### config.mk
export PLATFORM = asap7
export DESIGN_NAME = mux4_scan_ctrl_flat
export DESIGN_NICKNAME = d
export VERILOG_FILES = /design/src/rtl/mux4_scan_ctrl_if.sv /design/src/rtl/mux4_scan_ctrl.sv /design/src/flat_wrapper.sv
export SDC_FILE = /design/constraint.sdc
export NUM_CORES = 1
export LEC_CHECK = 0
export BUFFER_PORTS_ARGS = -buffer_cell BUFx3_ASAP7_75t_R
export CAP_MARGIN = 20
export CELL_PAD_IN_SITES_DETAIL_PLACEMENT = 0
export CELL_PAD_IN_SITES_GLOBAL_PLACEMENT = 1
export CORE_MARGIN = 1
export CORE_UTILIZATION = 43
export CORNER = TC
export DETAILED_ROUTE_END_ITERATION = 10
export GPL_TIMING_DRIVEN = 0
export PLACE_DENSITY = 0.77
export SLEW_MARGIN = 20
export SYNTH_ARGS = -nofsm -noshare
export SYNTH_HDL_FRONTEND = slang
export SYNTH_SLANG_ARGS = --single-unit
export TNS_END_PERCENT = 20
### constraint.sdc
# times in ps, capacitances in fF
create_clock -name clk -period 350 [get_ports clk]
set_clock_uncertainty 15 [all_clocks]
set_input_delay 70 -clock clk [delete_from_list [all_inputs] [get_ports clk]]
set_output_delay 70 -clock clk [all_outputs]
set_load 1 [all_outputs]
### src/rtl/mux4_scan_ctrl_if.sv
// Sample stream port of mux4_scan_ctrl: captured mux data
// plus its channel index, with a valid/ready handshake.
interface mux4_scan_ctrl_if #(
    parameter int WIDTH = 8
);
    logic [WIDTH-1:0] out_data;
    logic [1:0]       out_chan;
    logic             out_valid;
    logic             out_ready;

    modport master (
        output out_data,
        output out_chan,
        output out_valid,
        input  out_ready
    );

    modport slave (
        input  out_data,
        input  out_chan,
        input  out_valid,
        output out_ready
    );
endinterface

### src/rtl/mux4_scan_ctrl.sv
// Paced scan sequencer for a 4:1 mux: settle, sample, hand off.
// Optional macro SCAN_CONT_EN: continuous wrap-around with stop.
module mux4_scan_ctrl #(
    parameter int WIDTH = 8,
    parameter int DWELL = 2
) (
    input  logic             clk,
    input  logic             rst,
    input  logic             start,
    input  logic [3:0]       chan_en,
    input  logic [WIDTH-1:0] y,
`ifdef SCAN_CONT_EN
    input  logic             stop,
`endif
    output logic [1:0]       sel,
    output logic             busy,
    output logic             done,
    mux4_scan_ctrl_if.master stream
);

    typedef enum logic [1:0] {
        IDLE,
        SETTLE,
        HOLD
    } state_t;

    localparam logic [3:0] RELOAD = 4'(DWELL - 1);

    state_t     state;
    logic [3:0] cnt;
    logic [3:0] mask;
    logic [3:0] above;
    logic       has_next;
    logic       fin;
    logic [1:0] nxt;

    function automatic logic [1:0] low_idx(input logic [3:0] m);
        logic [1:0] r;
        r = 2'd0;
        if (m[0])      r = 2'd0;
        else if (m[1]) r = 2'd1;
        else if (m[2]) r = 2'd2;
        else if (m[3]) r = 2'd3;
        return r;
    endfunction

    function automatic logic [3:0] higher(input logic [1:0] s);
        logic [3:0] r;
        unique case (s)
            2'd0:    r = 4'b1110;
            2'd1:    r = 4'b1100;
            2'd2:    r = 4'b1000;
            default: r = 4'b0000;
        endcase
        return r;
    endfunction

`ifdef SCAN_CONT_EN
    logic stop_q;
`endif

    always_comb begin
        above    = mask & higher(sel);
        has_next = |above;
`ifdef SCAN_CONT_EN
        // Continuous mode only ends on a latched stop; otherwise wrap.
        fin = stop_q;
        nxt = has_next ? low_idx(above) : low_idx(mask);
`else
        fin = !has_next;
        nxt = low_idx(above);
`endif
    end

    always_ff @(posedge clk or posedge rst) begin
        if (rst) begin
            state            <= IDLE;
            sel              <= 2'd0;
            cnt              <= 4'd0;
            mask             <= 4'd0;
            busy             <= 1'b0;
            done             <= 1'b0;
            stream.out_data  <= '0;
            stream.out_chan  <= 2'd0;
            stream.out_valid <= 1'b0;
`ifdef SCAN_CONT_EN
            stop_q           <= 1'b0;
`endif
        end else begin
            done <= 1'b0;
`ifdef SCAN_CONT_EN
            if (busy && stop)
                stop_q <= 1'b1;
`endif
            unique case (state)
                IDLE: begin
                    if (start) begin
                        if (|chan_en) begin
                            mask  <= chan_en;
                            sel   <= low_idx(chan_en);
                            cnt   <= RELOAD;
                            busy  <= 1'b1;
                            state <= SETTLE;
                        end else begin
                            done <= 1'b1;
                        end
                    end
                end
                SETTLE: begin
                    if (cnt == 4'd0) begin
                        stream.out_data  <= y;
                        stream.out_chan  <= sel;
                        stream.out_valid <= 1'b1;
                        state            <= HOLD;
                    end else begin
                        cnt <= cnt - 4'd1;
                    end
                end
                HOLD: begin
                    if (stream.out_ready) begin
                        stream.out_valid <= 1'b0;
                        if (fin) begin
                            busy  <= 1'b0;
                            done  <= 1'b1;
                            state <= IDLE;
`ifdef SCAN_CONT_EN
                            stop_q <= 1'b0;
`endif
                        end else begin
                            sel   <= nxt;
                            cnt   <= RELOAD;
                            state <= SETTLE;
                        end
                    end
                end
                default: state <= IDLE;
            endcase
        end
    end

endmodule

### src/flat_wrapper.sv
// flat-port wrapper written by rule: the top's interface ports become plain ports
module mux4_scan_ctrl_flat 
#(
    parameter int WIDTH = 8,
    parameter int DWELL = 2
)
  (clk, rst, start, chan_en, y, sel, busy, done, stream_out_data, stream_out_chan, stream_out_valid, stream_out_ready);
  mux4_scan_ctrl_if #(.WIDTH(WIDTH)) stream_i ();
  input  logic clk;
  input  logic rst;
  input  logic start;
  input  logic [3:0] chan_en;
  input  logic [WIDTH-1:0] y;
  output logic [1:0] sel;
  output logic busy;
  output logic done;
  output wire logic [$bits(stream_i.out_data)-1:0] stream_out_data;
  output wire logic [$bits(stream_i.out_chan)-1:0] stream_out_chan;
  output wire logic [$bits(stream_i.out_valid)-1:0] stream_out_valid;
  input wire logic [$bits(stream_i.out_ready)-1:0] stream_out_ready;
  assign stream_out_data = stream_i.out_data;
  assign stream_out_chan = stream_i.out_chan;
  assign stream_out_valid = stream_i.out_valid;
  assign stream_i.out_ready = stream_out_ready;
  mux4_scan_ctrl #(.WIDTH(WIDTH), .DWELL(DWELL)) u_core (.clk(clk), .rst(rst), .start(start), .chan_en(chan_en), .y(y), .sel(sel), .busy(busy), .done(done), .stream(stream_i));
endmodule
==> results of run 1 <==
## final timing paths
| kind | from | end | slack (ps) | cells after the start |
|---|---|---|---|---|
| setup reg to reg | u_core.state[1] | u_core.cnt[0] | 74 | 5 |
| min in group asynchronous | rst | u_core.stream.out_data[4] | 51 | 2 |
| hold reg to reg | u_core.cnt[1] | u_core.cnt[1] | 49 | 1 |
| hold / removal | stream_out_ready | u_core.done | 18 | 2 |
| setup / recovery | u_core.state[1] | u_core.cnt[0] | 74 | 5 |
| max in group asynchronous | rst | u_core.cnt[2] | 233 | 2 |
## sequential cells by signal (all words and copies together) (netlist names)
signal and flops:
u_core.sel 2, u_core.mask 3, u_core.stream.out_data 8, u_core.state 2
u_core.stream.out_chan 2, u_core.busy 1, u_core.done 1, u_core.stream.out_valid 1
u_core.cnt 4
## stage by stage
stage,setup WS (ps),cells,area (um^2)
global route,66.5,236,23.8
CTS,75.5,236,23.8
global placement,76.5,232,23.4
detailed placement,74.8,232,23.4
floorplan,89.2,156,19.4
finish,74.2,236,23.8
## layer usage
metal  wire [um]  vias up  GRT usage
M1             -      531          -
M3           153       63      0.119
M7             0        -          0
M4            36       10     0.0254
M6             0        0          0
M5             9        0     0.0192
M2           145      730      0.145
## where the power goes
group          total (uW)  switching [uW]  leakage, uW  internal [uW]
Clock                42.5            24.0     0.000443           18.5
Sequential            164            28.6      0.00428            135
Combinational         255             118       0.0108            136
Total                 461             171       0.0155            290
## cell families after synthesis
logic type | synth area share
flip-flops | 0.494
AND/OR/NAND/NOR | 0.124
AO/OA/AOI/OAI | 0.303
buffers and inverters | 0.0769
other | 0.00238
## area by class of cell
class | instances | area (um^2) | area share
plain buffers | 3 | 0.219 | 0.00920
flip-flops and latches | 24 | 9.10 | 0.383
clock buffers | 4 | 0.394 | 0.0166
inverters | 26 | 1.20 | 0.0503
well taps | 46 | 1.34 | 0.0564
repair buffers | 30 | 2.62 | 0.110
tie cells | 24 | 1.05 | 0.0442
multi-input cells | 79 | 7.84 | 0.330
## cells in the final DEF, fill, tap and decap left out, drive strengths merged, types with 2 or more instances in the layout
master and instances:
AO21 19, OAI21 3, BUF 37, AND2 2, TIEHI 24, NAND2 9, DFFASRHQN 24, NOR2 5
AND3 2, OA211 2, OA22 2, INV 26, AO22 2, OR3 4, OA21 22, AOI21 3
OR4 2
## worst max-delay path, delay by kind of cell, from the launching register on
kind	cells	cell delay, ps
and+or+nand+nor	2	90
DFF	1	87
AOI/OAI and AO/OA	2	37
buffers and inverters	1	31
==> results_dict.tcl, run 1 <==
set metrics [dict create \
    slew_headroom 0.343 \
    arrival_ps 296 \
    cts_buffers 3 \
    ys_seq_area_frac 0.494 \
    cts_htree_levels 1 \
    grt_max_degree 25 \
    chipWidth_um 8.54 \
    fp.coreArea_um2 40.2 \
    finalPower_uw 461 \
    cts.sinks 24 \
    drtPass1Iterations 2 \
    drt-initial-drc-count 16 \
    worstSetupStartpointType "flip-flop" \
    fin_setup_tns_ps 0 \
    slowest_stage "DFFASRHQNx1" \
    ys_types 22 \
    dieArea_um2 72.9 \
    clockRootBuffer "BUFx2" \
    netlist.area_leader.share 0.494 \
    min_period_ps 276 \
    p_leak_uw 0.0155 \
    cts_tree "done" \
    status "finished clean" \
    antenna_left 0 \
    syn_inst 133 \
    gp_congestion 0.541 \
    yosys-top-cells-area "DFFASRHQNx1 (49%), OA21x2 (12%), AO21x1 (9.0%)" \
    io_buffers 30 \
    cpMostUsedCell "OR3x2" \
    clkTransAtPathRegs_ps 40 \
    first_global_vias 1287 \
    hold_viol_final 0 \
    final_core_util 0.591 \
    crit_chain "INVx1 > OR3x2 > OA21x2 > OR3x2 > AOI21x1" \
    timing.hold.ws_ps 17.8 \
    syn_area_um2 18.4 \
    ios 31 \
    dp_hpwl_um 264 \
    ys.warnings.count 1 \
    synth_async_sr_flop_share 1.00 \
    track_usage 0.0629 \
    hold_class "in2reg" \
    initial_core_util 0.457 \
    grt_pass1_wl_um 574 \
    die_h_um 8.54 \
    finalCritPeriodShare 0.788 \
    ys.flop_type "DFFASRHQNx1" \
    grt_overflow 0 \
    yosysTopAreaCell "DFFASRHQNx1" \
    row_count 23 \
    wirelength_um 345 \
    ir_drop_mv 5.35 \
    ctsResizeCount 0 \
    cts_setup_buffers 0 \
    drcViolationCount 0 \
    clock_path_buffers 2 \
    vias 1334 \
    end_kind "flip-flop" \
    crit_type "reg2reg" \
    worst_slew_pin_slew_ps 210 \
    final_layout_size_suffix_gt1_frac 0.368 \
    rsz0062_at_grt "no" \
    critPathMaxStageDelay_ps 87 \
    setup_viol_count_final 0 \
    critPathRequiredTime_ps 370 \
    synthTopCellsByCount "DFFASRHQNx1 (24), INVx1 (24), OA21x2 (22), AO21x1 (19), NAND2x1 (9)" \
    syn_to_final_growth_pct 29.2 \
    fillers 241 \
    maxCapViolations 0 \
    maxSlewViolCount 0 \
    wl_per_cell_um 1.46 \
    vias_per_cell 5.65 \
    path_max_fanout 7 \
    clock.fmax_mhz 3630 \
    worstSkewPairLatency_ps 49 \
    cts_hold_buf 0 \
    diodes 0 \
    synth_seq_cells 24 \
    synth.avg_cell_area_um2 0.138 \
    p_per_area_mw_per_mm2 19400 \
    nNetsFinal 207 \
]
No activity file was read; power rests on OpenSTA's default activity.
==> run 2, diff against run 1 <==
--- a/config.mk
+++ b/config.mk
@@ -5,16 +5,17 @@
 export SDC_FILE = /design/constraint.sdc
 export NUM_CORES = 1
 export LEC_CHECK = 0
+export ABC_AREA = 1
 export BUFFER_PORTS_ARGS = -buffer_cell BUFx3_ASAP7_75t_R
 export CAP_MARGIN = 20
 export CELL_PAD_IN_SITES_DETAIL_PLACEMENT = 0
 export CELL_PAD_IN_SITES_GLOBAL_PLACEMENT = 1
 export CORE_MARGIN = 1
-export CORE_UTILIZATION = 43
+export CORE_UTILIZATION = 45
 export CORNER = TC
 export DETAILED_ROUTE_END_ITERATION = 10
 export GPL_TIMING_DRIVEN = 0
-export PLACE_DENSITY = 0.77
+export PLACE_DENSITY = 0.78
 export SLEW_MARGIN = 20
 export SYNTH_ARGS = -nofsm -noshare
 export SYNTH_HDL_FRONTEND = slang
==> constraint.sdc (replaced) <==
# times in ps, capacitances in fF
create_clock -name clk -period 270 [get_ports clk]
set_clock_uncertainty 15 [all_clocks]
set_input_delay 54 -clock clk [delete_from_list [all_inputs] [get_ports clk]]
set_output_delay 54 -clock clk [all_outputs]
set_load 1 [all_outputs]
==> run 2 against run 1 <==
First-iteration DRC count fell by 38%; combinational power rose by 76%; non-clock buffer count rose by 10; via count rose by 13%; die area rose by 12%; total power rose by 51%; routed wire length rose by 10%; sequential cell count did not move; core utilization rose by 1.3 points; fmax rose by 7.5%; setup slack got worse by 61 ps; synthesized cell count rose by 20%; critical path type unchanged; critical endpoint is now u_core.stream.out_data[1]; largest power group unchanged.
==> results_dict.tcl, run 2 <==
set metrics [dict create \
    status "finished clean" \
    grt_max_degree 25 \
    antenna_left 0 \
    grt_overflow 0 \
    crit_end "u_core.stream.out_data[1]" \
    fp.coreArea_um2 47.0 \
    syn_inst 159 \
    arrival_ps 278 \
    r2r-end "u_core.stream.out_data[1]" \
    p_switching_uw 315 \
    drt-initial-drc-count 10 \
    cts_tree "done" \
    grt_pass1_wl_um 627 \
    worst_slew_pin_slew_ps 204 \
    dp_hpwl_um 311 \
    synth_async_sr_flop_share 1.00 \
    hold_class "in2reg" \
    slew_headroom 0.362 \
    ys_seq_area_frac 0.408 \
    cts.sinks 24 \
    clock.fmax_mhz 3900 \
    min_period_ps 257 \
    critPathRequiredTime_ps 291 \
    finalCritPeriodShare 0.951 \
    final_core_util 0.604 \
    track_usage 0.0614 \
    maxSlewViolCount 0 \
    worstSkewPairLatency_ps 51 \
    ys_types 26 \
    p_leak_uw 0.0203 \
    p_comb_frac 0.645 \
    vias_per_cell 5.46 \
    ys.warnings.count 1 \
    clockRootBuffer "BUFx2" \
    chipWidth_um 9.04 \
    largest_reg_flops 8 \
    path_max_fanout 10 \
    top_register "u_core.stream.out_data" \
    reg2reg_setup_slack_ps 13 \
    cts_htree_levels 1 \
    wl_m2_um 142 \
    gp_congestion 0.514 \
    setup_viol_count_final 0 \
    fillers 265 \
    maxCapViolations 0 \
    yosys-top-cells-area "DFFASRHQNx1 (41%), NOR2x1 (7.1%), OAI21x1 (5.8%)" \
    crit_type "reg2reg" \
    io_buffers 30 \
    fin_setup_tns_ps 0 \
    routed.top_layer "M5" \
    synthTopCellsByCount "INVx1 (29), DFFASRHQNx1 (24), NOR2x1 (18), NAND2x1 (12), OAI21x1 (11)" \
    p_sw_frac 0.451 \
    layout_common_cells "BUFx3 (30), INVx1 (29), DFFASRHQNx1 (24), TIEHIx1 (24), NOR2x1 (18)" \
    hold_viol_final 0 \
    clockPowerShare 0.067 \
    ys.flop_type "DFFASRHQNx1" \
    yosysTopAreaCell "DFFASRHQNx1" \
    wl_per_cell_um 1.38 \
    end_kind "flip-flop" \
    routed-wl-m4_um 24 \
    ios 31 \
    p_per_area_mw_per_mm2 24600 \
    die_h_um 9.04 \
    dieArea_um2 81.6 \
    ir_drop_mv 4.31 \
    multiInputGateArea_um2 10.5 \
    final_layout_size_suffix_gt1_frac 0.369 \
    routed-wl-m3_um 189 \
    synth_seq_cells 24 \
    diodes 0 \
    syn_area_um2 22.3 \
    initial_core_util 0.474 \
    clkTransAtPathRegs_ps 44 \
    drcViolationCount 0 \
    rsz0062_at_grt "no" \
    layout_commonest_cell "BUFx3" \
    worstSetupStartpointType "flip-flop" \
    synth.most_common_cell "INVx1" \
    reg2regPathDepth 6 \
    clock_path_buffers 2 \
    vias 1501 \
    p_int_uw 383 \
    r2r-start "u_core.state[1]" \
    cts_buffers 3 \
    row_count 25 \
    timing.hold.ws_ps 9.13 \
    netlist.area_leader.share 0.408 \
    power_frac_seq 0.288 \
    nNetsFinal 242 \
    wirelength_um 380 \
    top_regs "u_core.stream.out_data (8), u_core.cnt (4), u_core.mask (3)" \
    ff_latch_area_um2 9.10 \
    drtPass1Iterations 2 \
    synth.avg_cell_area_um2 0.140 \
    first_global_vias 1411 \
    syn_to_final_growth_pct 27.4 \
    cp-startpoint "u_core.state[1]" \
]
[run 2: cell count changes after synthesis, moves of 6 or more]
cell / change
NOR2x1: +13
NOR2x2: +6
NAND2x2: +7
OAI21x1: +8
OA21x2: -21
AO21x2: +10
AO21x1: -12
[run 2: worst min path at each step]
stage	start	end	slack (ps)	depth (start not counted)
global route	stream_out_ready	u_core.done	6	2
floorplan	u_core.stream.out_valid	u_core.stream.out_valid	41	1
CTS	y[7]	u_core.stream.out_data[7]	0.2	2
detailed placement	u_core.stream.out_valid	u_core.stream.out_valid	43	1
finish	stream_out_ready	u_core.done	9	2
global placement	u_core.stream.out_valid	u_core.stream.out_valid	43	1
[run 2: timing repair]
item / in CTS / in global routing
setup buffers: 1 / 0
gates resized for setup: 0 / 0
hold buffers: 0 / 8
endpoints found under the hold margin: 0 / 8
endpoints found under the setup margin: 12 / 0
[run 2: cell type report]
type,instances,share of cell area
well taps,50,0.0514
multi-input cells,96,0.371
repair buffers,39,0.118
clock buffers,3,0.00770
inverters,34,0.0591
plain buffers,4,0.0329
clock inverters,1,0.00257
tie cells,24,0.0370
flip-flops and latches,24,0.320
[run 2: logic make-up after synthesis]
| logic type | after synthesis | synth area share |
|---|---|---|
| AND/OR/NAND/NOR | 55 | 0.269 |
| AO/OA/AOI/OAI | 41 | 0.204 |
| buffers and inverters | 38 | 0.117 |
| flip-flops | 24 | 0.408 |
| other | 1 | 0.00196 |
[run 2: metrics by stage]
step           total power, uW  setup WS [ps]  instance area, um^2  std cells
6_report                   698           13.4                 28.4        275
2_1_floorplan              569           16.7                 23.3        182
5_1_grt                    728           1.17                 28.4        275
4_1_cts                    702           14.1                 27.8        267
3_5_place_dp               651          0.689                 27.4        262
3_3_place_gp               647           3.47                 27.4        262
[run 2: power by group through the flow]
stage,Clock (uW),Combinational [uW],Sequential [uW]
final,46.7,450,201
after global routing,51.6,473,203
after CTS,47.8,453,201
after detailed placement,0,440,211
after global placement,0,437,210
after floorplan,0,363,206
[run 2: layer usage]
metal	global-route usage	vias to the layer above
M1	-	597
M3	0.120	67
M2	0.137	814
M5	0.0273	0
M7	0	-
M6	0	0
M4	0.0151	23
[run 2: worst max-delay path, cell delays in order (launching register included)]
cell	delay, ps
DFFASRHQNx1	76
BUFx12f	28
NAND2x2	27
NOR3x2	35
BUFx12f	29
NOR2x1	11
AO21x2	17
==> run 3, diff against run 2 <==
--- a/config.mk
+++ b/config.mk
@@ -16,6 +16,7 @@
 export DETAILED_ROUTE_END_ITERATION = 10
 export GPL_TIMING_DRIVEN = 0
 export PLACE_DENSITY = 0.78
+export RECOVER_POWER = 100
 export SLEW_MARGIN = 20
 export SYNTH_ARGS = -nofsm -noshare
 export SYNTH_HDL_FRONTEND = slang
==> run 3 against run 2 <==
Sequential share of layout area is 0.76 points higher; fmax is 1.3% lower; routed wire length is 0.26% higher; cell area is 2.3% lower; register-to-register slack worse by 3 ps; critical path type unchanged; highest routed layer unchanged.
==> results_dict.tcl, run 3 (synthesis gave the netlist of run 2 again) <==
set metrics [dict create \
    status "finished clean" \
    maxCapViolations 0 \
    ir_drop_mv 4.24 \
    path_max_fanout 6 \
    clkTransAtPathRegs_ps 44 \
    vias 1496 \
    reg2reg_setup_slack_ps 10 \
    end_kind "flip-flop" \
    min_period_ps 260 \
    slew_headroom 0.361 \
    worstSetupStartpointType "flip-flop" \
    ios 31 \
    layout_commonest_cell "INVx1" \
    clock.fmax_mhz 3850 \
    grt_pass1_wl_um 627 \
    p_per_area_mw_per_mm2 24100 \
    finalCritPeriodShare 0.963 \
    critical_path_depth 6 \
    fp.coreArea_um2 47.0 \
    reg2regPathDepth 6 \
    final_layout_size_suffix_gt1_frac 0.356 \
    arrival_ps 280 \
    hold_viol_final 0 \
    row_count 25 \
    grt_overflow 0 \
    wirelength_um 381 \
    io_buffers 30 \
    first_global_vias 1411 \
    clock_path_buffers 2 \
    maxSlewViolCount 0 \
    worst_slew_pin_slew_ps 204 \
    antenna_left 0 \
    grt_max_degree 25 \
    r2r-end "u_core.cnt[0]" \
    slowest_stage "DFFASRHQNx1" \
    gp_congestion 0.514 \
    crit_chain "BUFx12f > NAND2x2 > NOR3x2 > NOR2x1 > AOI21x1 > NOR2x2" \
    worstSkewPairLatency_ps 51 \
    top_regs "u_core.stream.out_data (8), u_core.cnt (4), u_core.mask (3)" \
    critPathMaxStageDelay_ps 76 \
    cp-startpoint "u_core.state[1]" \
    syn_to_final_growth_pct 24.5 \
    dieArea_um2 81.6 \
    setup_viol_count_final 0 \
    crit_end "u_core.cnt[0]" \
    path_buf_inv 1 \
    dp_slack_ps 0.689 \
    layout_common_cells "INVx1 (29), BUFx2 (27), DFFASRHQNx1 (24), TIEHIx1 (24), NOR2x1 (20)" \
    cts_tree "done" \
    largest_reg_flops 8 \
    final_core_util 0.590 \
    r2r-start "u_core.state[1]" \
    track_usage 0.0614 \
    diodes 0 \
    die_h_um 9.04 \
    chipWidth_um 9.04 \
    hold_class "in2reg" \
    drcViolationCount 0 \
    crit_family "simple AND/OR/NAND/NOR gates" \
    rsz0062_at_grt "no" \
    crit_type "reg2reg" \
    dp_hpwl_um 311 \
    drt-initial-drc-count 13 \
    p_leak_uw 0.0190 \
    critPathRequiredTime_ps 290 \
    cts.sinks 24 \
    worst_slack_ps 10.0 \
    drtPass1Iterations 2 \
    cts_htree_levels 1 \
    top_register "u_core.stream.out_data" \
    finalPower_uw 668 \
    vias_per_cell 5.44 \
    clockRootBuffer "BUFx2" \
    fin_setup_tns_ps 0 \
    wl_per_cell_um 1.39 \
    initial_core_util 0.474 \
    cts_buffers 3 \
    nNetsFinal 242 \
]
run 3: cell count changes in the layout (fill, tap and decap cells not counted):
cell / change
NAND2x2: -1
BUFx2: +16
BUFx6f: -1
INVx3: -1
INVx2: +1
NOR2x2: -2
NOR2x1: +2
NAND2x1: +1
BUFx12f: -1
BUFx3: -14
run 3: area by class of cell:
type / instances / area (um^2)
clock inverters: 1 / 0.0729
tie cells: 24 / 1.05
well taps: 50 / 1.46
multi-input cells: 96 / 10.4
fillers: 281 / 19.3
repair buffers: 39 / 3.15
clock buffers: 3 / 0.219
plain buffers: 4 / 0.671
inverters: 34 / 1.66
flip-flops and latches: 24 / 9.10
run 3: repair_timing:
action | 4_1_cts | 5_1_grt
endpoints found under the setup margin | 12 | 0
setup buffers | 1 | 0
resized for setup | 0 | 0
endpoints found under the hold margin | 0 | 8
hold buffers | 0 | 8
run 3: report_power, final:
group          switching [uW]  total [uW]  internal (uW)
combinational             240         422            183
clock                    33.6        46.8           13.2
sequential               33.7         198            165
run 3: how the worst min path moves through the flow:
stage / start / to / slack, ps / cells after the start
after CTS: y[7] / u_core.stream.out_data[7] / 0.2 / 2
after floorplan: u_core.stream.out_valid / u_core.stream.out_valid / 41 / 1
after global routing: stream_out_ready / u_core.done / 6 / 2
final: stream_out_ready / u_core.done / 9 / 2
after detailed placement: u_core.stream.out_valid / u_core.stream.out_valid / 43 / 1
after global placement: u_core.stream.out_valid / u_core.stream.out_valid / 43 / 1
run 3: per-layer routing:
layer / vias to the layer above / wire length, um / GRT usage
M4: 24 / 26 / 0.0151
M2: 804 / 143 / 0.137
M7: - / 0 / 0
M1: 597 / - / -
M3: 71 / 188 / 0.120
M5: 0 / 23 / 0.0273
M6: 0 / 0 / 0
run 3: per-stage QoR:
step	std cells	hold WS [ps]	instance area [um^2]
global route	275	5.53	27.7
floorplan	182	41.1	23.3
detailed placement	262	43.2	27.4
CTS	267	0.157	27.8
finish	275	9.09	27.7
global placement	262	43.3	27.4
